===== config.mk =====
export PLATFORM = ihp-sg13g2
export DESIGN_NAME = serial_adder_32bit
export DESIGN_NICKNAME = d
export VERILOG_FILES = /design/src/rtl/serial_adder_32bit.sv
export SDC_FILE = /design/constraint.sdc
export NUM_CORES = 1
export LEC_CHECK = 0
export ABC_AREA = 1
export BUFFER_PORTS_ARGS = -buffer_cell sg13g2_buf_2
export CORE_AREA = 18 18 155 158
export DETAILED_ROUTE_END_ITERATION = 8
export DIE_AREA = 0 0 173 176
export HOLD_SLACK_MARGIN = 0.03
export PLACE_DENSITY = 0.7
export SLEW_MARGIN = 10
export SYNTH_ARGS = -nofsm -noshare
export SYNTH_HDL_FRONTEND = slang
export SYNTH_SLANG_ARGS = --single-unit

===== constraint.sdc =====
create_clock -name clk -period 2.3 [get_ports clk]
set_clock_uncertainty 0.15 [all_clocks]
set_input_delay 0.115 -clock clk [delete_from_list [all_inputs] [get_ports clk]]
set_output_delay 0.115 -clock clk [all_outputs]
set_load 0.02 [all_outputs]

===== src/rtl/serial_adder_32bit.sv =====
// serial_adder_32bit: multi-cycle adder computing a + b + cin, CHUNK bits per
// clock, LSB chunk first. Operands are latched on an accepted start and the
// inter-chunk carry lives in a flop, so the critical path is one CHUNK-bit add.
// Optional feature macro: SERIAL_ADD_OVF_EN enables the signed-overflow flag;
// without it the overflow port is tied low.
// CHUNK must divide WIDTH; N = WIDTH/CHUNK chunk cycles per operation.

module serial_adder_32bit #(
    parameter int WIDTH = 32,
    parameter int CHUNK = 8
) (
    input  logic             clk,
    input  logic             rst,
    input  logic             start,
    input  logic [WIDTH-1:0] a,
    input  logic [WIDTH-1:0] b,
    input  logic             cin,
    output logic             busy,
    output logic             done,
    output logic [WIDTH-1:0] sum,
    output logic             cout,
    output logic             overflow
);

    localparam int            N    = WIDTH / CHUNK;
    localparam int            CW   = (N > 1) ? $clog2(N) : 1;
    localparam logic [CW-1:0] LAST = CW'(N - 1);

    typedef enum logic [1:0] {
        IDLE = 2'd0,
        BUSY = 2'd1,
        DONE = 2'd2
    } state_t;

    state_t           state, state_nxt;
    logic [WIDTH-1:0] a_q, b_q, sum_q;
    logic             carry_q, cout_q;
    logic [CW-1:0]    count_q;

    logic             accept, last;
    logic [CHUNK-1:0] a_chunk, b_chunk, s;
    logic             c;
    int               idx;

    // Decode accept/last and add the current chunk with the stored carry.
    always_comb begin
        // NOTE: every signal assigned here gets a value on every path, so no latch is inferred.
        accept  = start && (state == IDLE || state == DONE);
        last    = (state == BUSY) && (count_q == LAST);
        idx     = int'(count_q) * CHUNK;
        a_chunk = a_q[idx +: CHUNK];
        b_chunk = b_q[idx +: CHUNK];
        {c, s}  = {1'b0, a_chunk} + {1'b0, b_chunk} + (CHUNK + 1)'(carry_q);
    end

    // Next-state logic: start is only honoured in IDLE or DONE.
    always_comb begin
        state_nxt = state;
        case (state)
            IDLE:    if (start) state_nxt = BUSY;
            BUSY:    if (count_q == LAST) state_nxt = DONE;
            DONE:    state_nxt = start ? BUSY : IDLE;
            default: state_nxt = IDLE;
        endcase
    end

    // State register with synchronous reset.
    always_ff @(posedge clk) begin
        // NOTE: sequential state uses non-blocking assignments so every flop samples pre-edge values.
        if (rst) state <= IDLE;
        else     state <= state_nxt;
    end

    // Operand holding registers, loaded only on an accepted start.
    always_ff @(posedge clk) begin
        // NOTE: operands are not reset; they are always written before BUSY can read them.
        if (accept) begin
            a_q <= a;
            b_q <= b;
        end
    end

    // Chunk datapath: carry flop, chunk counter, result and carry-out.
    always_ff @(posedge clk) begin
        if (rst) begin
            carry_q <= 1'b0;
            count_q <= '0;
            sum_q   <= '0;
            cout_q  <= 1'b0;
        end else if (accept) begin
            carry_q <= cin;
            count_q <= '0;
            sum_q   <= '0;
            cout_q  <= 1'b0;
        end else if (state == BUSY) begin
            sum_q[idx +: CHUNK] <= s;
            carry_q             <= c;
            count_q             <= last ? '0 : count_q + 1'b1;
            if (last) cout_q <= c;
        end
    end

`ifdef SERIAL_ADD_OVF_EN
    logic ovf_q;

    // Signed overflow from latched operand signs and the final sum MSB.
    always_ff @(posedge clk) begin
        if (rst)
            ovf_q <= 1'b0;
        else if (accept)
            ovf_q <= 1'b0;
        else if (last)
            ovf_q <= (a_q[WIDTH-1] == b_q[WIDTH-1]) && (s[CHUNK-1] != a_q[WIDTH-1]);
    end

    assign overflow = ovf_q;
`else
    assign overflow = 1'b0;
`endif

    assign busy = (state == BUSY);
    assign done = (state == DONE);
    assign sum  = sum_q;
    assign cout = cout_q;

endmodule


Word level (Yosys, flattened, before mapping)
Index checks and enable logic that the tools add are counted.

Muxes and demuxes: 8. Reduce and logical (&&, ||, !) cells: 8. Shift operators: 4. $add $sub $neg: 4. Equal/unequal tests: 5.

Operators by type and width (number): $shiftx 32x6->8 (2); $neg 5->33 (1); $shift 8x33->32 const A (1); $shiftx 8x33->32 (1); $bwmux 32 (1); $add 8x8->9 (1); $add 9x1->9 (1); $mux 2 (3); $pmux 2 s3 (1); $eq 2x2->1 const B (2); $reduce_and 2->1 (2); $mux 1 (3); $add 2x1->2 const B (1); $eq 2x1->1 const B (1); $logic_and 1x1->1 (2); $logic_not 2->1 (1); $ne 2x1->1 const B (1); $ne 2x2->1 const B (1); $reduce_bool 2->1 (1); $reduce_or 2->1 (1); $logic_or 1x1->1 (1).

Bits of input ports: 68. Bits in registers: 102. Logic and storage cells: 36. Output and inout bits: 36.

Depth between registers and ports, before layout
Gate-level depths: netlist (run 1).

Word-level depth: 5. Gate-level depth with buffers: 24. Mapped depth without buffers: 23.

Worst setup path after synthesis (run 1)
OpenSTA, ideal clock, no wires.

Kind: register to register. From: register count_q[1]. To: register sum_q[15], in the netlist sum[15]. Cell stages (with the launch flop): 21. Data arrival time: 1431 ps. Setup time: 128 ps. Path slack: 590 ps. Path buffers: 1. Data required time: 2022 ps. Clock period less this slack: 1710 ps. Cells stage by stage: dfrbpq_1 buf_8 nor2_2 nand2_1 o21ai_1 nor2_1 nand2_1 nand2_2 o21ai_1 nand2_1 nand2_2 nand2_2 nand2_2 nand2_2 nand2_2 nand2_2 nand2_2 nand2_2 nand2_2 xnor2_1 a21oi_1.

Cells in the longest elaborated chain, start to end: 5. Elaborated cells between the ends (all ways): 8. Those cells by class: 3 x add/sub; 4 x shift; 1 x mux.

Ends and longest elaborated chain: start: declaration (RTL line 38) `logic [CW-1:0] count_q;`; start signal: assignment (RTL line 98) `count_q <= last ? '0 : count_q + 1'b1;`; $shiftx 32x6->8 (on tied branches) (RTL line 51, 52); $add 8x8->9 (RTL line 53) `{c, s} = {1'b0, a_chunk} + {1'b0, b_chunk} + (CHUNK + 1)'(carry_q);`; $add 9x1->9 (RTL line 53); $shiftx 8x33->32 (RTL line 96) `sum_q[idx +: CHUNK] <= s;`; $bwmux 32 * (RTL line 96); end signal: indexed assignment (RTL line 96); end: declaration (RTL line 36) `logic [WIDTH-1:0] a_q, b_q, sum_q;`.

Mark *: on every way between the ends. The rest lies on a longest branch, timed or not. A chain may end at the register's enable or synchronous reset.

Worst setup path after layout (run 1)
From: register count_q[1]. To: register sum_q[23], in the netlist sum[23].

The elaborated chain is that of the path after synthesis.

==> impl_metrics.ini, run 1 <==
[run_status]
outcome = complete, but fails checks
violations = fanout limit

[synthesis]
ys_seq_area_share_pct = 60.1
synth_top_cell_by_area = dfrbpq_1
synth.most_common_cell = dfrbpq_1
netlist_area_um2 = 8310
ys_warn_count = 1
synth_common_cells = dfrbpq_1 (102), mux2_1 (60), nand2_1 (50)
synth.lib_cells_used.distinct = 21
synth_flop_cell = dfrbpq_1
syn_inst = 413
avgSynthCellArea_um2 = 20.1
synth-seq-cells = 102
synth_top_cell_area_share_pct = 60.1
synth.area.top_cells = dfrbpq_1 (60%), mux2_1 (13%), a21oi_1 (4.5%)

[global_route]
track_usage_pct = 7.67
grt_pass1_vias = 3965
grt_antenna_before_repair = 0
overflow = 0
grt_pass1_wl_mm = 26.4
grt_max_degree = 17

[placed_design]
gp_congestion = 0.521
portBuffers = 102
dp_hpwl_mm = 12.6

[routing]
drt-total-wl_mm = 16.9
dr_wl_metal4_um = 200
drt-initial-drc-count = 137
wl_per_cell_um = 23.5
route.metal3.wl_mm = 7.41
drt_pass1_iterations = 4
drt-metal2-wl_mm = 9.31
drc = 0
vias_per_cell = 5.11
vias = 3684
postRouteAntennaNets = 0

[cts]
cts_tree = done
cts_buffers = 17
htree_levels = 4
clock_latency_ps = 340
cts.path.max_buffers = 2
path_clk_slew_ps = 40
cts-root-buf = buf_4
cts_sinks = 102

[finish]
area_growth_pct = 39.3
layout-drive-gt1-share_pct = 19.3
layout.nets = 781
num_antenna_cells = 0
postLayoutCoreUtil_pct = 62.4

[floorplanning]
tapCellCount = 0
rows = 36
die_area_um2 = 30400
die_h_um = 176
start_util_pct = 44.8
pin_count = 104
die_x_um = 173
core_um2 = 18600

[pwr]
vdd_drop_max_mv = 8.75
leakage_uw = 0.524
power.total_uw = 4250
p_per_area_nw_per_um2 = 367

[worst_setup_path]
rrSetupSlack_ps = 220
crit_type = flop to flop
critPathLaunchType = flop
endpoint_kind = flop
cp_slowest_cell = dfrbpq_1
cp_cell_sequence = nand2_2, inv_2, buf_2, a22oi_1, nand3_1, xor2_1, nand2_1, nand2_2, nand2_2, nand2_2, nand2_2, nand2_2, nand2_2, nand2_2, nand2_2, nand2_2, xnor2_1, a21oi_1
cp_common_cell = nand2_2
path_max_fanout = 8
cpPeakStageDelay_ps = 270
worstPathRequired_ps = 2370
critPathArrivalTime_ps = 2150

[sta]
final_max_slew_viol_count = 0
rsz0062_at_grt = false
final.min_clock_period_ps = 2080
tns_ps = 0
max_freq_mhz = 482
timing_hold_violations_final = 0
relSlewSlack_pct = 86.4
drv_fanout = 1
worst_slew_pin_slew_ps = 342
setup_viol_count_final = 0
period_share_pct = 90.3

[hold_path]
hp-class = input port to flop

[flow_run]
max_cap_viol_count = 0
-- where the power goes --
part           internal [uW]  switching, uW
logic                    301            310
registers               2600           71.8
clock network            539            429
-- worst max-delay path: cells and delay by family, from the launching register on --
| kind | cells | cell delay (ps) |
|---|---|---|
| and+or+nand+nor | 12 | 750 |
| xor gates and xnor gates | 2 | 320 |
| buffers and inverters | 2 | 280 |
| DFF | 1 | 270 |
| AOI/OAI and AO/OA | 2 | 190 |
-- state kept, by name (all words and copies together) (netlist names) --
name,count
a_q,32
state,2
count_q,2
cout,1
b_q,32
sum,32
carry_q,1
-- logic make-up (layout without fill, tap and decap cells) --
kind of cell | count (synthesis) | in the layout | share of synthesized area (%)
buffers and inverters | 36 | 243 | 3.30
xor gates and xnor gates | 14 | 14 | 2.44
DFF | 102 | 102 | 60.1
muxes | 60 | 60 | 13.1
other | 2 | 103 | 0.175
and+or+nand+nor | 104 | 104 | 10.2
AOI/OAI and AO/OA | 95 | 95 | 10.7
-- what timing repair did --
item                                   in CTS  in global routing
setup buffers                               0                  0
hold buffers                               67                  0
endpoints found under the hold margin      74                  0
resized for setup                           0                  0
-- metrics by stage --
step	hold slack (ps)	cells	setup WS [ps]	cell area, um2
CTS	142	721	235	11600
detailed placement	119	627	248	10000
floorplan	17.7	514	590	9050
finish	137	721	224	11600
global placement	111	627	355	10000
global route	118	721	36.1	11600
-- metal layers --
metal	vias to the layer above	part of all wire (%)	GRT usage (%)
Metal5	-	0	0
Metal4	0	1.2	0
Metal3	26	44	11.9
Metal2	1650	55	19.8
Metal1	2008	-	-
-- layout by cell type (no fill, tap or decap), drive strengths merged --
cell,Yosys,final
xnor2,8,8
dfrbpq,102,102
dlygate4sd3,0,67
a22oi,16,16
buf,22,152
mux2,60,60
xor2,6,6
nand3,15,15
tielo,1,1
nor2,20,20
nand2,62,62
a21oi,41,41
inv,14,24
nor3,2,2
tiehi,1,102
o21ai,38,38
nor2b,5,5
-- path summary, 6_finish.rpt --
check,endpoint,cells after the start,startpoint
max,sum[23],18,count_q[1]
min,carry_q,3,rst
max reg2reg,sum[23],18,count_q[1]
min reg2reg,a_q[9],2,a_q[9]
-- final cells by class --
| cell class | count | area, um2 |
|---|---|---|
| Tie cell | 103 | 748 |
| Sequential cell | 102 | 5000 |
| Multi-Input combinational cell | 273 | 3030 |
| Fill cell | 897 | 6970 |
| Timing Repair Buffer | 202 | 2280 |
| Clock inverter | 10 | 54.4 |
| Inverter | 14 | 79.8 |
| Clock buffer | 17 | 392 |
(Power assumes the default switching activity.)
==> run 2: changes to the inputs <==
--- a/config.mk
+++ b/config.mk
@@ -11,7 +11,7 @@
 export DETAILED_ROUTE_END_ITERATION = 8
 export DIE_AREA = 0 0 173 176
 export HOLD_SLACK_MARGIN = 0.03
-export PLACE_DENSITY = 0.7
+export PLACE_DENSITY = 0.72
 export SLEW_MARGIN = 10
 export SYNTH_ARGS = -nofsm -noshare
 export SYNTH_HDL_FRONTEND = slang
==> constraint.sdc (replaced) <==
create_clock -name clk -period 1.7 [get_ports clk]
set_clock_uncertainty 0.15 [all_clocks]
set_input_delay 0.085 -clock clk [delete_from_list [all_inputs] [get_ports clk]]
set_output_delay 0.085 -clock clk [all_outputs]
set_load 0.02 [all_outputs]
==> impl_metrics.ini, run 2 (synthesized netlist as in run 1, its figures left out) <==
[hold_path]
hp-class = input port to flop

[cts]
cts_tree = done
htree_levels = 4
cts-root-buf = buf_4
cts_buffers = 17
clock_latency_ps = 340
path_clk_slew_ps = 40
cts_sinks = 102
cts.path.max_buffers = 2

[pwr]
vdd_drop_max_mv = 7.48
leakage_uw = 0.499
p_per_area_nw_per_um2 = 487

[finish]
area_growth_pct = 46.3
layout.cells.most_common = buf_2
final_cell_mix = buf_2 (113), tiehi (102), dfrbpq_1 (100), dlygate4sd3_1 (67)
fin_area_um2 = 12200
layout-drive-gt1-share_pct = 22.7
multi_input_area_um2 = 3090
fill_cells = 867
num_antenna_cells = 0
seqCellArea_um2 = 5000
fin_cells = 770
layout.nets = 830

[worst_setup_path]
crit_family = simple AND/OR/NAND/NOR gates
endpoint_kind = flop
rr_startpoint = count_q[1]
rrSetupSlack_ps = -120
cp-endpoint = sum[7]
critPathArrivalTime_ps = 1880
cp_common_cell = nand2_2
r2r_end = sum[7]
r2r_cells = 21
path_buf_inv = 2
path_max_fanout = 7
cp_cell_sequence = buf_1, nor2_2, nand2_1, o21ai_1, inv_1, nand2_1, nand2_2, nand2_2, o21ai_1, nand2_1, nand2_2, nand2_2, nand2_2, nand2_2, nand2_2, nand2_2, nand2_2, nand2_2, nand2_2, xnor2_1, a21oi_1
crit_start = count_q[1]
cp_slowest_cell = dfrbpq_2
critPathLaunchType = flop
cpPeakStageDelay_ps = 240
crit_type = flop to flop
worstPathRequired_ps = 1760
cp.depth = 21

[routing]
vias_per_cell = 4.95
wl_per_cell_um = 22.8
route.metal3.wl_mm = 7.71
drt-total-wl_mm = 17.6
dr_wl_metal4_um = 375
drt-metal2-wl_mm = 9.50
postRouteAntennaNets = 0
drt_pass1_iterations = 4
drc = 0
vias = 3810
drt-initial-drc-count = 276

[sta]
rsz0062_at_grt = true
period_share_pct = 107
relSlewSlack_pct = 85.9
fin_ws_ps = -120
timing_hold_violations_final = 0
drv_fanout = 1
worst_slew_pin_slew_ps = 352
max_freq_mhz = 550
final.min_clock_period_ps = 1820
final_max_slew_viol_count = 0
setup_viol_count_final = 15

[run_status]
outcome = complete, but fails checks
violations = fanout limit, setup timing

[placed_design]
portBuffers = 102
gp_congestion = 0.533
placedCellCount = 664
placed_area_um2 = 10500
dp_hpwl_mm = 13.0

[floorplanning]
pin_count = 104
die_area_um2 = 30400
die_x_um = 173
die_h_um = 176
rows = 36
start_util_pct = 44.8
core_um2 = 18600
tapCellCount = 0

[global_route]
grt_pass1_wl_mm = 27.9
grt_max_degree = 17
overflow = 0
grt_antenna_before_repair = 0
track_usage_pct = 8.08
grt_pass1_vias = 4192

[flow_run]
max_cap_viol_count = 0
==> run 2: worst min-delay path by stage <==
stage,from,end,cells after the start
2_1_floorplan,rst,carry_q,1
3_3_place_gp,rst,carry_q,2
3_5_place_dp,rst,carry_q,2
4_1_cts,rst,carry_q,3
5_1_grt,rst,carry_q,3
6_report,rst,carry_q,3
==> run 2: report_power, final <==
group          switching [uW]  total (uW)  internal [uW]
registers                97.4        3620           3520
logic                     465         989            524
clock network             585        1310            729
total                    1150        5920           4770
==> run 2: layout make-up <==
cell class / instances / area share [%]
Multi-Input combinational cell: 273 / 25.4
Clock inverter: 10 / 0.447
Clock buffer: 17 / 3.22
Inverter: 14 / 0.716
Tie cell: 103 / 6.14
Sequential cell: 102 / 41.1
Timing Repair Buffer: 251 / 23.0
==> run 2: repair_timing <==
action | 4_1_cts | 5_1_grt
hold endpoints to repair | 73 | 0
endpoints found under the setup margin | 18 | 27
resized for setup | 19 | 1
hold buffers | 67 | 0
setup buffers | 10 | 3
pin swaps | 10 | 4
==> run 2: per-layer routing <==
layer	GRT usage, %	part of all wire [%]
Metal2	20.9	54
Metal3	12.4	44
Metal4	0.120	2.1
Metal5	0	0
==> run 2: worst reg2reg max path, stage delays in order, from the launching register on <==
cell,delay [ps]
dfrbpq_2,240
buf_1,100
nor2_2,50
nand2_1,40
o21ai_1,70
inv_1,50
nand2_1,60
nand2_2,50
nand2_2,50
o21ai_1,110
nand2_1,80
nand2_2,50
nand2_2,50
nand2_2,40
nand2_2,40
nand2_2,40
nand2_2,40
nand2_2,40
nand2_2,40
nand2_2,40
xnor2_1,150
a21oi_1,100
==> run 2: metrics by stage <==
stage / setup WS, ps / TNS (ps) / hold WS [ps] / utilization, % / total power [uW]
floorplan: 0.992 / 0 / -12.3 / - / 4140
global placement: -95.1 / -895 / 77.6 / 56.4 / 4440
detailed placement: -211 / -2660 / 80.5 / 56.4 / 4460
CTS: -106 / -1030 / 92.9 / 65.4 / 5910
global route: -287 / -4480 / 81.3 / 65.6 / 6170
finish: -120 / -1050 / 102 / 65.6 / 5920
